===== src/rtl/led_view_sched.sv =====
`default_nettype none
// ============================================================================
// Module   : led_view_sched
// Brief    : Debounced key selection of ax/bx/cx/dx with manual hold or
//            auto-scan, nibble-multiplexed onto a 4-LED display.
// Revision : 1.0
// ============================================================================
module led_view_sched #(
    parameter int DEB_CYCLES   = 4,
    parameter int DWELL_CYCLES = 8
) (
    input  logic       clk,
    input  logic       rst,
    input  logic [3:0] key_in,
    input  logic [7:0] ax,
    input  logic [7:0] bx,
    input  logic [7:0] cx,
    input  logic [7:0] dx,
    output logic [3:0] led_out,
    output logic [1:0] sel,
    output logic       nib_hi,
    output logic       auto_mode
);

    localparam int                 c_deb_w   = (DEB_CYCLES > 1) ? $clog2(DEB_CYCLES) : 1;
    localparam logic [c_deb_w-1:0] c_deb_max = c_deb_w'(DEB_CYCLES - 1);
    localparam int                 c_dw_w    = $clog2(DWELL_CYCLES);
    localparam logic [c_dw_w-1:0]  c_dw_max  = c_dw_w'(DWELL_CYCLES - 1);

    localparam logic [0:0] c_st_manual = 1'b0;
    localparam logic [0:0] c_st_auto   = 1'b1;

    logic [3:0]        r_sync1;
    logic [3:0]        r_sync2;
    logic [3:0]        w_deb;
    logic [3:0]        r_deb_d;
    logic [3:0]        w_press;
    logic              w_hit;
    logic [1:0]        w_key;

    logic [0:0]        r_state;
    logic [0:0]        w_state_nxt;
    logic [1:0]        r_sel;
    logic [1:0]        w_sel_nxt;
    logic              r_nib;
    logic              w_nib_nxt;
    logic [c_dw_w-1:0] r_dwell;
    logic [c_dw_w-1:0] w_dwell_nxt;
    logic              w_term;
    logic [7:0]        w_reg;
    logic [3:0]        r_led;

    always_ff @(posedge clk) begin
        if (rst) begin
            r_sync1 <= '1;
            r_sync2 <= '1;
            r_deb_d <= '1;
        end else begin
            r_sync1 <= key_in;
            r_sync2 <= r_sync1;
            r_deb_d <= w_deb;
        end
    end

    // A level change is accepted only after DEB_CYCLES consecutive mismatches.
    generate
        for (genvar k = 0; k < 4; k++) begin : g_deb
            logic [c_deb_w-1:0] r_cnt;
            logic               r_lvl;

            always_ff @(posedge clk) begin
                if (rst) begin
                    r_cnt <= '0;
                    r_lvl <= 1'b1;
                end else if (r_sync2[k] != r_lvl) begin
                    if (r_cnt == c_deb_max) begin
                        r_lvl <= r_sync2[k];
                        r_cnt <= '0;
                    end else begin
                        r_cnt <= r_cnt + 1'b1;
                    end
                end else begin
                    r_cnt <= '0;
                end
            end

            assign w_deb[k] = r_lvl;
        end
    endgenerate

    assign w_press = r_deb_d & ~w_deb;

    always_comb begin
        w_hit = 1'b0;
        w_key = 2'd0;
        for (int i = 3; i >= 0; i--) begin
            if (w_press[i]) begin
                w_hit = 1'b1;
                w_key = 2'(i);
            end
        end
    end

    assign w_term = (r_dwell == c_dw_max);

    always_comb begin
        case (r_sel)
            2'd0:    w_reg = ax;
            2'd1:    w_reg = bx;
            2'd2:    w_reg = cx;
            default: w_reg = dx;
        endcase
    end

    always_ff @(posedge clk) begin
        if (rst) begin
            r_state <= c_st_manual;
            r_sel   <= 2'd0;
            r_nib   <= 1'b0;
            r_dwell <= '0;
            r_led   <= 4'h0;
        end else begin
            r_state <= w_state_nxt;
            r_sel   <= w_sel_nxt;
            r_nib   <= w_nib_nxt;
            r_dwell <= w_dwell_nxt;
            r_led   <= r_nib ? w_reg[7:4] : w_reg[3:0];
        end
    end

    // A key press restarts the dwell phase and beats a coincident terminal count.
    always_comb begin
        w_state_nxt = r_state;
        w_sel_nxt   = r_sel;
        w_nib_nxt   = r_nib;
        w_dwell_nxt = r_dwell + 1'b1;
        if (w_hit) begin
            w_nib_nxt   = 1'b0;
            w_dwell_nxt = '0;
            if (r_state == c_st_manual) begin
                if (w_key == r_sel) begin
                    w_state_nxt = c_st_auto;
                end else begin
                    w_sel_nxt = w_key;
                end
            end else begin
                w_state_nxt = c_st_manual;
                w_sel_nxt   = w_key;
            end
        end else if (w_term) begin
            w_dwell_nxt = '0;
            w_nib_nxt   = ~r_nib;
            if ((r_state == c_st_auto) && r_nib) begin
                w_sel_nxt = r_sel + 2'd1;
            end
        end
    end

    always_comb begin
        auto_mode = (r_state == c_st_auto);
        sel       = r_sel;
        nib_hi    = r_nib;
        led_out   = r_led;
    end

endmodule
`default_nettype wire

===== config.mk =====
export PLATFORM = ihp-sg13g2
export DESIGN_NAME = led_view_sched
export DESIGN_NICKNAME = d
export VERILOG_FILES = /design/src/rtl/led_view_sched.sv
export SDC_FILE = /design/constraint.sdc
export NUM_CORES = 1
export LEC_CHECK = 0
export BUFFER_PORTS_ARGS = -buffer_cell sg13g2_buf_2
export CAP_MARGIN = 10
export CORE_UTILIZATION = 45
export CTS_CLUSTER_SIZE = 6
export DETAILED_ROUTE_END_ITERATION = 8
export GPL_TIMING_DRIVEN = 0
export HOLD_SLACK_MARGIN = 0.06
export PLACE_DENSITY = 0.73
export SLEW_MARGIN = 5
export SYNTH_ARGS = -nofsm -noshare
export SYNTH_HDL_FRONTEND = slang
export SYNTH_SLANG_ARGS = --single-unit
export TNS_END_PERCENT = 100

===== constraint.sdc =====
create_clock -name clk -period 0.87 [get_ports clk]
set_input_delay 0.087 -clock clk [delete_from_list [all_inputs] [get_ports clk]]
set_output_delay 0.087 -clock clk [all_outputs]
set_load 0.02 [all_outputs]

===== ihp-sg13g2_excerpts/config.mk =====
# Some lines of ihp-sg13g2/config.mk
# The design's config.mk overrides what is set with ?=.
export DONT_USE_CELLS += \
sg13g2_lgcp_1 \
sg13g2_sighold \
sg13g2_slgcp_1 \
sg13g2_dfrbp_2
export CORE_MARGIN ?= 17.5
export PLACE_DENSITY ?= 0.65
export MIN_ROUTING_LAYER    ?= Metal2
export MAX_ROUTING_LAYER    ?= Metal5

===== ihp-sg13g2_excerpts/tech.lef =====
# Some lines of ihp-sg13g2/lef/sg13g2_tech.lef
LAYER Metal1
  TYPE ROUTING ;
  DIRECTION HORIZONTAL ;
  PITCH 0.42 ;
  WIDTH 0.16 ;
END Metal1
LAYER Metal2
  TYPE ROUTING ;
  DIRECTION VERTICAL ;
  PITCH 0.48 ;
  WIDTH 0.20 ;
END Metal2
LAYER Metal3
  TYPE ROUTING ;
  DIRECTION HORIZONTAL ;
  PITCH 0.42 ;
  WIDTH 0.20 ;
END Metal3
LAYER Metal4
  TYPE ROUTING ;
  DIRECTION VERTICAL ;
  PITCH 0.48 ;
  WIDTH 0.20 ;
END Metal4
LAYER Metal5
  TYPE ROUTING ;
  DIRECTION HORIZONTAL ;
  PITCH 0.42 ;
  WIDTH 0.20 ;
END Metal5
# Some lines of ihp-sg13g2/lef/sg13g2_stdcell.lef
SITE CoreSite
  CLASS CORE ;
  SIZE 0.48 BY 3.78 ;
END CoreSite

===== ihp-sg13g2_excerpts/setRC.tcl =====
# Some lines of ihp-sg13g2/setRC.tcl
# Resistance in kohm and capacitance in pF, per um of wire. Final timing uses extracted values instead.
set_layer_rc -layer Metal2 -resistance 2.53519E-03 -capacitance 1.69121E-04
set_layer_rc -layer Metal3 -resistance 1.54329E-03 -capacitance 1.82832E-04
set_layer_rc -layer Metal4 -resistance 6.31424E-04 -capacitance 1.66454E-04
set_layer_rc -layer Metal5 -resistance 6.84051E-04 -capacitance 8.57431E-05
set_wire_rc -signal -resistance 2.07259E-03 -capacitance 1.73072E-04
set_wire_rc -clock -resistance 2.48603E-03 -capacitance 1.44812E-04

===== ihp-sg13g2_excerpts/cells.lib =====
/* An excerpt, not the whole library; the values are those that the flow read. Cells: for some kinds
   of gate, the type with the most instances after synthesis of run 1. It also covers part of the
   worst setup path after layout of run 1. Some of that path's arcs have their delay table, with
   only the index points near the path's slews and loads. Of an arc's conditions, only those that
   set its delay on the path are kept. The other tables are samples, cut to their first index
   points. Other cells, attributes and tables are omitted. */
/* ihp-sg13g2/lib/sg13g2_stdcell_typ_1p20V_25C.lib */
library (sg13g2_stdcell_typ_1p20V_25C) {
  delay_model : table_lookup;
  capacitive_load_unit (1,pf);
  leakage_power_unit : "1pW";
  time_unit : "1ns";
  voltage_unit : "1V";
  nom_temperature : 25;
  nom_voltage : 1.2;
  operating_conditions (sg13g2_stdcell_typ_1p20V_25C) {
    process : 1;
    temperature : 25;
    voltage : 1.2;
  }
  power_lut_template (POWER_7x7ds1) {
    variable_1 : input_transition_time;
    variable_2 : total_output_net_capacitance;
  }
  lu_table_template (TIMING_DELAY_7x7ds1) {
    variable_1 : input_net_transition;
    variable_2 : total_output_net_capacitance;
  }
  power_lut_template (passive_POWER_7x1ds1) {
    variable_1 : input_transition_time;
  }
  cell (sg13g2_a22oi_1) {
    area : 10.8486;
    pin (Y) {
      direction : "output";
      function : "!((A1*A2)+(B1*B2))";
      max_capacitance : 0.3;
      timing () {
        related_pin : "A1";
        timing_sense : negative_unate;
        timing_type : combinational;
        when : "(A2 * B1)";
        cell_rise (TIMING_DELAY_7x7ds1) {
          index_1 ("0.0966, 0.174, 0.3294");
          index_2 ("0.001, 0.0234");
          values ( \
            "0.082028, 0.218856", \
            "0.0986505, 0.246579", \
            "0.11957, 0.295256" \
          );
        }
      }
      timing () {
        related_pin : "A2";
        timing_sense : negative_unate;
        timing_type : combinational;
        when : "(A1 * B1)";
        cell_fall (TIMING_DELAY_7x7ds1) {
          index_1 ("0.0186, 0.0966, 0.174, 0.3294");
          index_2 ("0.001, 0.0234, 0.039");
          values ( \
            "0.0483823, 0.143352, 0.207556", \
            "0.0785711, 0.180684, 0.24529", \
            "0.0991092, 0.213344, 0.280313", \
            "0.128457, 0.267354, 0.341973" \
          );
        }
      }
    }
    pin (A1) {
      direction : "input";
      capacitance : 0.00310361;
      rise_capacitance : 0.00308057;
      fall_capacitance : 0.00312665;
    }
    pin (A2) {
      direction : "input";
      capacitance : 0.00309569;
      rise_capacitance : 0.00314706;
      fall_capacitance : 0.00304433;
    }
    pin (B1) {
      direction : "input";
      capacitance : 0.00303787;
      rise_capacitance : 0.00317505;
      fall_capacitance : 0.0029007;
    }
    pin (B2) {
      direction : "input";
      capacitance : 0.00301539;
      rise_capacitance : 0.00307879;
      fall_capacitance : 0.002952;
    }
  }
  cell (sg13g2_dfrbpq_1) {
    area : 48.9888;
    cell_leakage_power : 510.516;
    pin (Q) {
      direction : "output";
      function : "IQ";
      max_capacitance : 0.3;
    }
    pin (CLK) {
      direction : "input";
      capacitance : 0.00276968;
      rise_capacitance : 0.00296935;
      fall_capacitance : 0.00253673;
      internal_power () {
        rise_power (passive_POWER_7x1ds1) {
          index_1 ("0.0186, 0.0966");
          values ( \
            "0.0110468, 0.0106605" \
          );
        }
      }
    }
    pin (D) {
      direction : "input";
      capacitance : 0.00141962;
      rise_capacitance : 0.00140953;
      fall_capacitance : 0.00142972;
    }
    pin (RESET_B) {
      direction : "input";
      capacitance : 0.00508666;
      rise_capacitance : 0.00509659;
      fall_capacitance : 0.00507838;
    }
    ff (IQ,IQN) {
      clear : "RESET_B'";
      clocked_on : "CLK";
      next_state : "D";
    }
  }
  cell (sg13g2_dfrbpq_2) {
    area : 50.8032;
    pin (Q) {
      direction : "output";
      function : "IQ";
      max_capacitance : 0.6;
      timing () {
        related_pin : "CLK";
        timing_sense : non_unate;
        timing_type : rising_edge;
        cell_fall (TIMING_DELAY_7x7ds1) {
          index_1 ("0.0186, 0.0966");
          index_2 ("0.001, 0.0468, 0.078");
          values ( \
            "0.166796, 0.229169, 0.264228", \
            "0.204373, 0.266674, 0.301771" \
          );
        }
      }
    }
    pin (CLK) {
      direction : "input";
      capacitance : 0.00277906;
      rise_capacitance : 0.00297907;
      fall_capacitance : 0.00254571;
    }
    pin (D) {
      direction : "input";
      capacitance : 0.00142328;
      rise_capacitance : 0.00141333;
      fall_capacitance : 0.00143324;
    }
    pin (RESET_B) {
      direction : "input";
      capacitance : 0.00513072;
      rise_capacitance : 0.00514108;
      fall_capacitance : 0.00512209;
    }
    ff (IQ,IQN) {
      clear : "RESET_B'";
      clocked_on : "CLK";
      next_state : "D";
    }
  }
  cell (sg13g2_mux2_1) {
    area : 18.144;
    pin (X) {
      direction : "output";
      function : "(!S*A0)+(S*A1)";
      max_capacitance : 0.3;
      timing () {
        related_pin : "S";
        timing_sense : negative_unate;
        timing_type : combinational;
        when : "(A0 * !A1)";
        cell_fall (TIMING_DELAY_7x7ds1) {
          index_1 ("0.0966, 0.174");
          index_2 ("0.001, 0.0234");
          values ( \
            "0.171992, 0.237997", \
            "0.193266, 0.259153" \
          );
        }
      }
    }
    pin (A0) {
      direction : "input";
      capacitance : 0.00278055;
      rise_capacitance : 0.00282301;
      fall_capacitance : 0.00273808;
    }
    pin (A1) {
      direction : "input";
      capacitance : 0.00288461;
      rise_capacitance : 0.0029269;
      fall_capacitance : 0.00284232;
    }
    pin (S) {
      direction : "input";
      capacitance : 0.00505031;
      rise_capacitance : 0.00509659;
      fall_capacitance : 0.00500403;
    }
  }
  cell (sg13g2_nand2_1) {
    area : 7.2576;
    cell_leakage_power : 81.2456;
    pin (Y) {
      direction : "output";
      function : "!(A*B)";
      max_capacitance : 0.3;
    }
    pin (A) {
      direction : "input";
      capacitance : 0.00288593;
      rise_capacitance : 0.00292764;
      fall_capacitance : 0.00284422;
    }
    pin (B) {
      direction : "input";
      capacitance : 0.00297812;
      rise_capacitance : 0.00309603;
      fall_capacitance : 0.0028602;
    }
  }
  cell (sg13g2_nand2b_2) {
    area : 14.5152;
    pin (Y) {
      direction : "output";
      function : "!(!A_N*B)";
      max_capacitance : 0.6;
      timing () {
        related_pin : "A_N";
        timing_sense : positive_unate;
        timing_type : combinational;
        cell_fall (TIMING_DELAY_7x7ds1) {
          index_1 ("0.0186, 0.0966");
          index_2 ("0.001, 0.0468");
          values ( \
            "0.0842136, 0.188233", \
            "0.122387, 0.226631" \
          );
        }
      }
    }
    pin (A_N) {
      direction : "input";
      capacitance : 0.00219968;
      rise_capacitance : 0.00223209;
      fall_capacitance : 0.00216728;
    }
    pin (B) {
      direction : "input";
      capacitance : 0.00561566;
      rise_capacitance : 0.00570838;
      fall_capacitance : 0.00552294;
    }
  }
  cell (sg13g2_nor3_1) {
    area : 9.072;
    cell_leakage_power : 95.0841;
    pin (Y) {
      direction : "output";
      function : "!(A+B+C)";
      max_capacitance : 0.3;
    }
    pin (A) {
      direction : "input";
      capacitance : 0.00301098;
      rise_capacitance : 0.00297013;
      fall_capacitance : 0.00305182;
    }
    pin (B) {
      direction : "input";
      capacitance : 0.00302226;
      rise_capacitance : 0.00301265;
      fall_capacitance : 0.00303188;
    }
    pin (C) {
      direction : "input";
      capacitance : 0.00289876;
      rise_capacitance : 0.00297618;
      fall_capacitance : 0.00282134;
    }
  }
  cell (sg13g2_o21ai_1) {
    area : 9.072;
    pin (Y) {
      direction : "output";
      function : "!((A1+A2)*B1)";
      max_capacitance : 0.3;
      timing () {
        related_pin : "A1";
        timing_sense : negative_unate;
        timing_type : combinational;
        cell_rise (TIMING_DELAY_7x7ds1) {
          index_1 ("0.0186, 0.0966");
          index_2 ("0.001, 0.0234");
          values ( \
            "0.0668415, 0.223627", \
            "0.0953483, 0.256032" \
          );
        }
      }
    }
    pin (A1) {
      direction : "input";
      capacitance : 0.00337155;
      rise_capacitance : 0.00346418;
      fall_capacitance : 0.00327892;
    }
    pin (A2) {
      direction : "input";
      capacitance : 0.0033406;
      rise_capacitance : 0.00352754;
      fall_capacitance : 0.00315366;
    }
    pin (B1) {
      direction : "input";
      capacitance : 0.00320963;
      rise_capacitance : 0.00329962;
      fall_capacitance : 0.00311964;
    }
  }
  cell (sg13g2_or2_1) {
    area : 9.072;
    cell_leakage_power : 114.895;
    pin (X) {
      direction : "output";
      function : "(A+B)";
      max_capacitance : 0.3;
      internal_power () {
        related_pin : "B";
        rise_power (POWER_7x7ds1) {
          index_1 ("0.0186, 0.0966, 0.174");
          index_2 ("0.001, 0.0234, 0.039");
          values ( \
            "0.00591407, 0.006375, 0.00637036", \
            "0.00561484, 0.00597418, 0.00603864", \
            "0.00556649, 0.00581427, 0.00583413" \
          );
        }
      }
    }
    pin (A) {
      direction : "input";
      capacitance : 0.00246875;
      rise_capacitance : 0.0024593;
      fall_capacitance : 0.00247819;
    }
    pin (B) {
      direction : "input";
      capacitance : 0.00229712;
      rise_capacitance : 0.00234896;
      fall_capacitance : 0.00224527;
    }
  }
}

-- The excerpt's cells in the synthesized netlist of run 1
- instances and area (cell type ; number ; area of all instances (sq um)):
    dfrbpq_1 ; 35 ; 1714.6
    or2_1 ; 17 ; 154.2
    nand2_1 ; 12 ; 87.1
    nor3_1 ; 11 ; 99.8
    mux2_1 ; 3 ; 54.4
    nand2b_2 ; 3 ; 43.5
    a22oi_1 ; 3 ; 32.5
    o21ai_1 ; 3 ; 27.2
    other types (22) ; 68 ; 927.2
    all cells ; 155 ; 3140.6

-- Slew, load and delay along the final worst setup path of run 1
With extracted wires. A load is pins plus wire; the timer also models wire resistance, so a delay can differ from the table's value at that load.
- path type: register to register
- clock arrival at the launching flip-flop: 0.2219 ns
- arc by arc (cell type ; timing arc ; edges ; input wire delay (ns) ; input slew (ns) ; fanout ; load capacitance (pF) ; arc delay (ns) ; arrival at the output (ns)):
    dfrbpq_2 ; CLK to Q ; rise to fall ; 0.0000 ; 0.0394 ; 2 ; 0.0067 ; 0.1845 ; 0.4064
    nand2b_2 ; A_N to Y ; fall to fall ; 0.0001 ; 0.0248 ; 4 ; 0.0146 ; 0.1181 ; 0.5246
    o21ai_1 ; A1 to Y ; fall to rise ; 0.0001 ; 0.0565 ; 2 ; 0.0089 ; 0.1366 ; 0.6613
    a22oi_1 ; A2 to Y ; rise to fall ; 0.0001 ; 0.1207 ; 2 ; 0.0132 ; 0.1426 ; 0.8040
    a22oi_1 ; A1 to Y ; fall to rise ; 0.0002 ; 0.1055 ; 1 ; 0.0097 ; 0.1372 ; 0.9415
    mux2_1 ; S to X ; rise to fall ; 0.0002 ; 0.1176 ; 1 ; 0.0017 ; 0.1797 ; 1.1214
- arrival time: 1.1214 ns
- required time: 0.9800 ns
- setup slack: -0.1414 ns

==> impl_metrics.tcl, run 1 <==
set metrics [dict create \
    grt_pass1_wl_um 9220 \
    metal3_length_um 2550 \
    crit_arrival_ps 1120 \
    fp-row-count 21 \
    antenna_found_initial 0 \
    nWellTaps 0 \
    cts-root-buf "buf_4" \
    ys_types 30 \
    die_x_um 119 \
    clk_pin_slew_ps 40 \
    grt_pass1_vias 1479 \
    finalSetupViolCount 3 \
    cts.htree.levels 3 \
    p_leak_nw 172 \
    grt_use_total 0.0604 \
    cts_buffers 9 \
    outcome "complete, but fails checks" \
    drive_above_1_share 0.289 \
    drt_pass1_iterations 4 \
    final_hold_viol_count 0 \
    synthCells 155 \
    crit_path_start_kind "flip-flop" \
    routed_wl_um 5840 \
    yosysSeqAreaShare 0.546 \
    placed_area_um2 3860 \
    drcViolationCount 0 \
    fmax_mhz 989 \
    power_mw 3.14 \
    post-route-min-period_ps 1010 \
    ys_seq_elements 35 \
    drv_cap 0 \
    cp.required_ps 980 \
    finalSetupTns_ps -344 \
    first_iter_violations 48 \
    setup_ws_ps -141 \
    power_density_nw_per_um2 730 \
    fin_crit_sh 1.16 \
    fin_hold_ws_ps 184 \
    vias 1338 \
    ios 46 \
    grt_overflow 0 \
    initial_core_util 0.476 \
    yosysWarningCount 1 \
    end_kind "flip-flop" \
    clock_path_buffers 2 \
    slew_headroom 0.914 \
    die_y_um 119 \
    areaGrowthSynthToFinish_pct 37.0 \
    io_buffers 44 \
    failed_checks "negative setup slack" \
    postRouteAntennaNets 0 \
    coreArea_um2 6590 \
    n_antenna_cell 0 \
    ir_drop_mv 4.94 \
    clock_skew_ps 5.00 \
    drt-vias-per-instance 4.90 \
    critPathMaxFanout 4 \
    drv_fanout 0 \
    rsz0062_at_grt "true" \
    slew_viol_final 0 \
    finalNonFillerCells 273 \
    die_area_um2 14100 \
    hp-class "in -> reg" \
    drt-metal2-wl_um 3120 \
    gp_congestion 0.463 \
    crit_type "reg -> reg" \
    synthFlopType "dfrbpq_1" \
    place_hpwl_um 4270 \
    tritoncts "done" \
    wl_metal4_um 164 \
    grt_max_degree 9 \
    dp_slack_ps -259 \
    dp.cells 239 \
    cts.sinks 35 \
    reg2reg_slack_ps -140 \
    fin_nets 306 \
    postLayoutCoreUtil 0.653 \
    worst_slew_pin_slew_ps 215 \
    netlist_area_um2 3140 \
    postSynthAreaPerCell_um2 20.3 \
    fin_area_um2 4300 \
    clk_latency_ps 230 \
    wl_per_cell_um 21.4 \
]
## report_power, final
part | internal (mW) | total (mW) | switching [mW]
Sequential | 2.14 | 2.15 | 0.0150
Clock | 0.422 | 0.818 | 0.396
Combinational | 0.0974 | 0.174 | 0.0770
Total | 2.65 | 3.14 | 0.488
## per-layer routing
layer	GRT usage	share of wire	vias to the layer above
Metal1	-	-	767
Metal4	0.00407	0.028	0
Metal5	0	0	-
Metal2	0.151	0.54	543
Metal3	0.0944	0.44	28
## Yosys cell counts (all sizes together), types with 3 or more instances
| master | number | area share |
|---|---|---|
| o21ai | 3 | 0.0087 |
| nand2b | 10 | 0.034 |
| or2 | 18 | 0.053 |
| dfrbpq | 35 | 0.55 |
| nor3 | 11 | 0.032 |
| a21oi | 10 | 0.029 |
| nor2b | 4 | 0.012 |
| nand2 | 12 | 0.028 |
| mux2 | 4 | 0.024 |
| mux4 | 8 | 0.097 |
| buf | 7 | 0.023 |
| a22oi | 3 | 0.010 |
| nor2 | 9 | 0.022 |
| xnor2 | 9 | 0.042 |
## cells in the final DEF, fill, tap and decap left out, types with 2 or more instances in the layout
cell type      Yosys  layout
buf_2              2      45
tiehi              1      35
dfrbpq_1          35      28
buf_1              4      22
or2_1             17      17
nand2_1           12      11
nor3_1            11      11
xnor2_1            9       9
a21oi_1           10       9
buf_4              0       9
nor2_1             8       8
mux4_1             8       8
dfrbpq_2           0       7
nand2b_1           7       6
inv_1              2       6
buf_8              1       5
nand2b_2           3       4
dlygate4sd3_1      0       4
nor2b_1            4       3
o21ai_1            3       3
a22oi_1            3       3
mux2_1             3       3
xor2_1             2       2
## registers in the layout, indices dropped and copies added (netlist names)
signal,count
g_deb.r_lvl,4
sel,2
nib_hi,1
r_deb_d,4
r_dwell,3
g_deb.r_cnt,8
led_out,4
r_sync2,4
r_sync1,4
auto_mode,1
## final timing paths
check,from,end,depth (start not counted)
worst max-delay path,g_deb[3].r_lvl$_SDFFE_PP1P_,sel[0]$_SDFFE_PP0P_,5
worst min-delay path,rst,sel[1]$_SDFFE_PP0P_,3
worst max register to register,g_deb[3].r_lvl$_SDFFE_PP1P_,sel[0]$_SDFFE_PP0P_,5
worst min register to register,g_deb[2].r_cnt[0]$_SDFF_PP0_,g_deb[2].r_cnt[0]$_SDFF_PP0_,1
## kinds of logic (layout without fill, tap and decap cells)
family          Yosys count  in the layout  share of synthesized area
mux                      12             12                      0.121
simple gates             68             68                      0.193
compound gates           19             19                     0.0612
buf+inv                   9             93                     0.0260
xor+xnor                 11             11                     0.0508
flops                    35             35                      0.546
other cells               1             35                    0.00231
## area by class of cell
cell class                      instances  area (um^2)
Multi-Input combinational cell        110         1360
Fill cell                             323         2290
Clock inverter                          5         27.2
Inverter                                2         12.7
Clock buffer                           11          145
Buffer                                  7         99.8
Tie cell                               35          254
Sequential cell                        35         1730
Timing Repair Buffer                   68          682
## critical path: stages (launching register included)
cell and delay, ps:
dfrbpq_2 180, nand2b_2 120, o21ai_1 140, a22oi_1 140, a22oi_1 140, mux2_1 180
## repair_timing
action / in CTS / in global routing
setup buffers: 9 / 5
gates resized for setup: 11 / 7
pin swaps: 4 / 2
endpoints found under the hold margin: 4 / 0
endpoints found under the setup margin: 11 / 10
hold buffers: 4 / 0
Power figures use the tool's default switching activity.
==> run 2: changes to the inputs <==
CELL_PAD_IN_SITES_DETAIL_PLACEMENT = 1   (was unset)
CELL_PAD_IN_SITES_GLOBAL_PLACEMENT = 2   (was unset)
CORE_UTILIZATION = 36   (was 45)
GPL_TIMING_DRIVEN = 1   (was 0)
PLACE_DENSITY = unset   (was 0.73)
PLACE_DENSITY_LB_ADDON = 0.1   (was unset)
clock period = 0.95 ns   (was 0.87 ns; I/O delays follow)
==> impl_metrics.tcl, run 2 (synthesis gave the netlist of run 1 again) <==
set metrics [dict create \
    outcome "complete, but fails checks" \
    failed_checks "negative setup slack" \
    io_buffers 45 \
    wl_per_cell_um 22.0 \
    crit_family "compound AO/OA/AOI/OAI gates" \
    grt_use_total 0.0530 \
    cts.sinks 35 \
    power_mw 2.85 \
    place_hpwl_um 4760 \
    crit_slowest_cell "dfrbpq_1" \
    drcViolationCount 0 \
    layout_commonest_cell "buf_2" \
    drv_cap 0 \
    die_area_um2 16500 \
    end_kind "flip-flop" \
    crit_arrival_ps 1110 \
    drv_fanout 0 \
    critPathMaxFanout 4 \
    fp-row-count 24 \
    crit_path_start_kind "flip-flop" \
    drt_pass1_iterations 4 \
    crit_cells 5 \
    routed_wl_um 5940 \
    largest-register "g_deb.r_cnt" \
    first_iter_violations 37 \
    clk_latency_ps 230 \
    initial_core_util 0.372 \
    cp.required_ps 1060 \
    cpPeakStageDelay_ps 170 \
    cts.htree.levels 3 \
    fin_crit_sh 1.06 \
    clk_pin_slew_ps 40 \
    n_antenna_cell 0 \
    grt_pass1_wl_um 9440 \
    fill_cells 585 \
    setup_ws_ps -53.0 \
    critPathBufInv 0 \
    fin_nets 305 \
    drive_above_1_share 0.263 \
    grt_overflow 0 \
    ir_drop_mv 5.35 \
    multi_input_area_um2 1360 \
    die_x_um 128 \
    layout_common_cells "buf_2 (47), tiehi (35), dfrbpq_1 (33)" \
    gp_congestion 0.459 \
    cts_buffers 9 \
    drt-vias-per-instance 5.13 \
    grt_pass1_vias 1484 \
    finalSetupViolCount 1 \
    clock_path_buffers 2 \
    coreArea_um2 8450 \
    vias 1384 \
    rsz0062_at_grt "true" \
    areaGrowthSynthToFinish_pct 33.9 \
    die_y_um 128 \
    power_density_nw_per_um2 677 \
    final_hold_viol_count 0 \
    clock_skew_ps 8.45 \
    finalSetupTns_ps -53.0 \
    worst_slew_pin_slew_ps 181 \
    slew_headroom 0.928 \
    path_cells "nand2b_2, a221oi_1, a21o_2, a22oi_1, mux2_1" \
    hold_depth 2 \
    crit_type "reg -> reg" \
    antenna_found_initial 0 \
    postRouteAntennaNets 0 \
    worstRegToRegCells 5 \
    largest_register_ffs 8 \
    post-route-min-period_ps 1000 \
    fmax_mhz 997 \
    grt_max_degree 9 \
    p_leak_nw 260 \
    ios 46 \
    slew_viol_final 0 \
    cts-root-buf "buf_4" \
    nWellTaps 0 \
    tritoncts "done" \
    seq_area_um2 1720 \
    hp-class "in -> reg" \
]
==> run 2: timing repair <==
action / 4_1_cts / 5_1_grt
resized for setup: 2 / 5
hold buffers: 4 / 1
setup endpoints to repair: 1 / 7
setup buffers: 4 / 2
endpoints found under the hold margin: 4 / 1
pin swaps: 2 / 8
==> run 2: final cells by class <==
cell class | count | area share
inverter | 2 | 0.00259
sequential | 35 | 0.409
tie | 35 | 0.0604
timing repair buffer | 74 | 0.168
clock buffer | 9 | 0.0311
clock inverter | 5 | 0.00647
multi-input combinational | 110 | 0.323
==> run 2: where the power goes <==
| part | switching [mW] | internal (mW) | total, mW |
|---|---|---|---|
| Sequential | 0.0114 | 1.95 | 1.97 |
| Clock | 0.356 | 0.362 | 0.718 |
| Combinational | 0.0690 | 0.0951 | 0.164 |
| Total | 0.436 | 2.41 | 2.85 |
==> run 2: stage by stage <==
step                      std cells  utilization  setup slack, ps  instance area (um^2)  hold slack [ps]
after floorplan                 189            -             1.50                  3390              200
after global placement          245        0.460             16.5                  3880              260
after detailed placement        245        0.460            -11.1                  3880              262
after CTS                       267        0.490            -10.2                  4140             68.3
after global routing            270        0.498            -83.9                  4210             69.4
final                           270        0.498            -53.0                  4210             72.9
==> run 2: metal layers <==
layer / up-vias / routed length, um / global-route usage
Metal1: 762 / - / -
Metal2: 600 / 3370 / 0.140
Metal3: 22 / 2480 / 0.0793
Metal4: 0 / 90 / 0.000289
Metal5: - / 0 / 0
==> run 2: path summary, 6_finish.rpt <==
| path | startpoint | slack (ps) | to |
|---|---|---|---|
| worst max-delay path | g_deb[2].r_lvl$_SDFFE_PP1P_ | -50 | sel[0]$_SDFFE_PP0P_ |
| worst min-delay path | rst | 70 | auto_mode$_SDFFE_PP0P_ |
| worst max register to register | g_deb[2].r_lvl$_SDFFE_PP1P_ | -50 | sel[0]$_SDFFE_PP0P_ |
| worst min register to register | g_deb[2].r_cnt[0]$_SDFF_PP0_ | 290 | g_deb[2].r_cnt[0]$_SDFF_PP0_ |
==> run 3: changes to the inputs <==
ABC_AREA = 1   (was unset)
CAP_MARGIN = 20   (was 10)
CORE_UTILIZATION = 34   (was 36)
==> impl_metrics.tcl, run 3 <==
set metrics [dict create \
    clock_path_buffers 2 \
    ios 46 \
    reg2reg_slack_ps 20 \
    n_antenna_cell 0 \
    largest-register "g_deb.r_cnt" \
    clock_power_share 0.252 \
    die_y_um 129 \
    yosysWarningCount 1 \
    areaGrowthSynthToFinish_pct 37.3 \
    netlist_area_um2 3010 \
    pwr-share-seq 0.692 \
    nWellTaps 0 \
    tritoncts "done" \
    synth_largest_area_cell "dfrbpq_1" \
    cpPeakStageDelay_ps 180 \
    dp_slack_ps 11.7 \
    fin_crit_sh 0.979 \
    drv_cap 0 \
    p_switching_uw 435 \
    grt_overflow 0 \
    die_area_um2 16700 \
    drv_fanout 0 \
    cts.htree.levels 3 \
    cts.sinks 35 \
    hp-class "in -> reg" \
    initial_core_util 0.354 \
    gp_congestion 0.470 \
    outcome "finished, final reports clean" \
    synthCells 185 \
    yosys-top-cells-count "nand2_1 (37), dfrbpq_1 (35), nor2_1 (16)" \
    drcViolationCount 0 \
    crit_type "reg -> reg" \
    coreArea_um2 8490 \
    drt_pass1_iterations 4 \
    critPathMaxFanout 4 \
    post-route-min-period_ps 930 \
    slew_headroom 0.928 \
    rsz0062_at_grt "true" \
    clk_pin_slew_ps 40 \
    synth_top_area_share 0.570 \
    final_hold_viol_count 0 \
    clock_skew_ps 6.05 \
    finalSetupTns_ps 0 \
    cts_buffers 9 \
    synth_xor_area_frac 0.0193 \
    yosysSeqAreaShare 0.570 \
    grt_pass1_vias 1579 \
    synth_area_leaders "dfrbpq_1 (57%), nand2_1 (8.9%), nand3_1 (3.9%), nor2_1 (3.9%), a21oi_1 (3.3%)" \
    ys_seq_elements 35 \
    synth_compound_area_frac 0.102 \
    crit_slowest_cell "dfrbpq_1" \
    fmax_mhz 1080 \
    setup_ws_ps 20.1 \
    antenna_found_initial 0 \
    power_density_nw_per_um2 686 \
    vias 1442 \
    drt-vias-per-instance 4.68 \
    synth.most_common_cell "nand2_1" \
    postSynthAreaPerCell_um2 16.3 \
    io_buffers 45 \
    drive_above_1_share 0.282 \
    cts-root-buf "buf_4" \
    crit_arrival_ps 1030 \
    cp.required_ps 1050 \
    wl_per_cell_um 19.0 \
    place_hpwl_um 4700 \
    p_leak_nw 261 \
    grt_max_degree 9 \
    fin_nets 343 \
    critPathBufInv 1 \
    layout_commonest_cell "buf_2" \
    postRouteAntennaNets 0 \
    crit_family "simple AND/OR/NAND/NOR gates" \
    finalSetupViolCount 0 \
    slew_viol_final 0 \
    grt_use_total 0.0517 \
    fin_area_um2 4130 \
    p_int_mw 2.40 \
    ir_drop_mv 4.83 \
    first_iter_violations 64 \
    placed_area_um2 3820 \
    end_kind "flip-flop" \
    die_x_um 129 \
    layout_common_cells "buf_2 (50), tiehi (35), nand2_1 (33)" \
    postLayoutCoreUtil 0.487 \
    swShare 0.153 \
    worst_slew_pin_slew_ps 181 \
    grt_pass1_wl_um 9280 \
    ys_types 22 \
    p_comb_frac 0.055 \
    crit_path_start_kind "flip-flop" \
    synth_comb_area_leader "simple AND/OR/NAND/NOR gates" \
    largest_register_ffs 8 \
    path_cells "inv_2, o21ai_1, nor2_2, o21ai_1, nand2_2, nand2_1, nor2b_1" \
    synthFlopType "dfrbpq_1" \
    cp_common_cell "o21ai_1" \
    routed_wl_um 5840 \
    fp-row-count 24 \
    muxShareOfSynthArea 0 \
    yosys.area_share.simple 0.260 \
    clk_latency_ps 220 \
]
-- run 3: worst paths after layout --
| path | startpoint | end | depth (start not counted) |
|---|---|---|---|
| worst max register to register | r_deb_d[3]$_SDFF_PP1_ | sel[1]$_SDFFE_PP0P_ | 7 |
| worst min-delay path | rst | auto_mode$_SDFFE_PP0P_ | 2 |
| worst min register to register | g_deb[0].r_cnt[0]$_SDFF_PP0_ | g_deb[0].r_cnt[0]$_SDFF_PP0_ | 1 |
| worst max-delay path | r_deb_d[3]$_SDFF_PP1_ | sel[1]$_SDFFE_PP0P_ | 7 |
-- run 3: cell type report --
class | count | area [um^2]
Timing Repair Buffer | 78 | 711
Sequential cell | 35 | 1730
Multi-Input combinational cell | 127 | 1170
Tie cell | 35 | 254
Clock buffer | 9 | 131
Clock inverter | 5 | 27.2
Inverter | 19 | 114
Fill cell | 615 | 4360
-- run 3: through the flow --
step / hold WS (ps) / instances / power (mW)
global placement: 254 / 285 / 2.12
finish: 61.0 / 308 / 2.84
CTS: 63.7 / 306 / 2.86
global route: 62.6 / 308 / 2.95
detailed placement: 258 / 285 / 2.12
floorplan: 192 / 219 / 2.04
-- run 3: worst register-to-register path, stage by stage (launching register included) --
cell and delay [ps]:
dfrbpq_1 180, inv_2 30, o21ai_1 160, nor2_2 120, o21ai_1 100, nand2_2 90, nand2_1 40, nor2b_1 90
-- run 3: kinds of logic (layout without fill, tap and decap cells) --
family / count (synthesis) / after routing
AO/OA/AOI/OAI: 29 / 29
XOR/XNOR: 4 / 4
other: 1 / 35
flip-flops: 35 / 35
buffers and inverters: 22 / 111
AND/OR/NAND/NOR: 94 / 94
-- run 3: timing repair --
action,CTS,global route
setup buffers,1,2
hold buffers,6,0
hold endpoints to repair,6,0
gates resized for setup,1,12
endpoints found under the setup margin,1,10
pin swaps,1,5
-- run 3: power groups by stage --
stage,Sequential (mW),Clock (mW),Combinational [mW]
finish,1.96,0.716,0.157
global route,1.96,0.813,0.177
CTS,1.96,0.743,0.155
detailed placement,1.98,0,0.139
global placement,1.98,0,0.137
floorplan,1.99,0,0.0592
-- run 3: metal layers --
layer | global-route usage | wire length (um)
Metal5 | 0 | 0
Metal4 | 0 | 76
Metal3 | 0.0866 | 2750
Metal2 | 0.124 | 3010
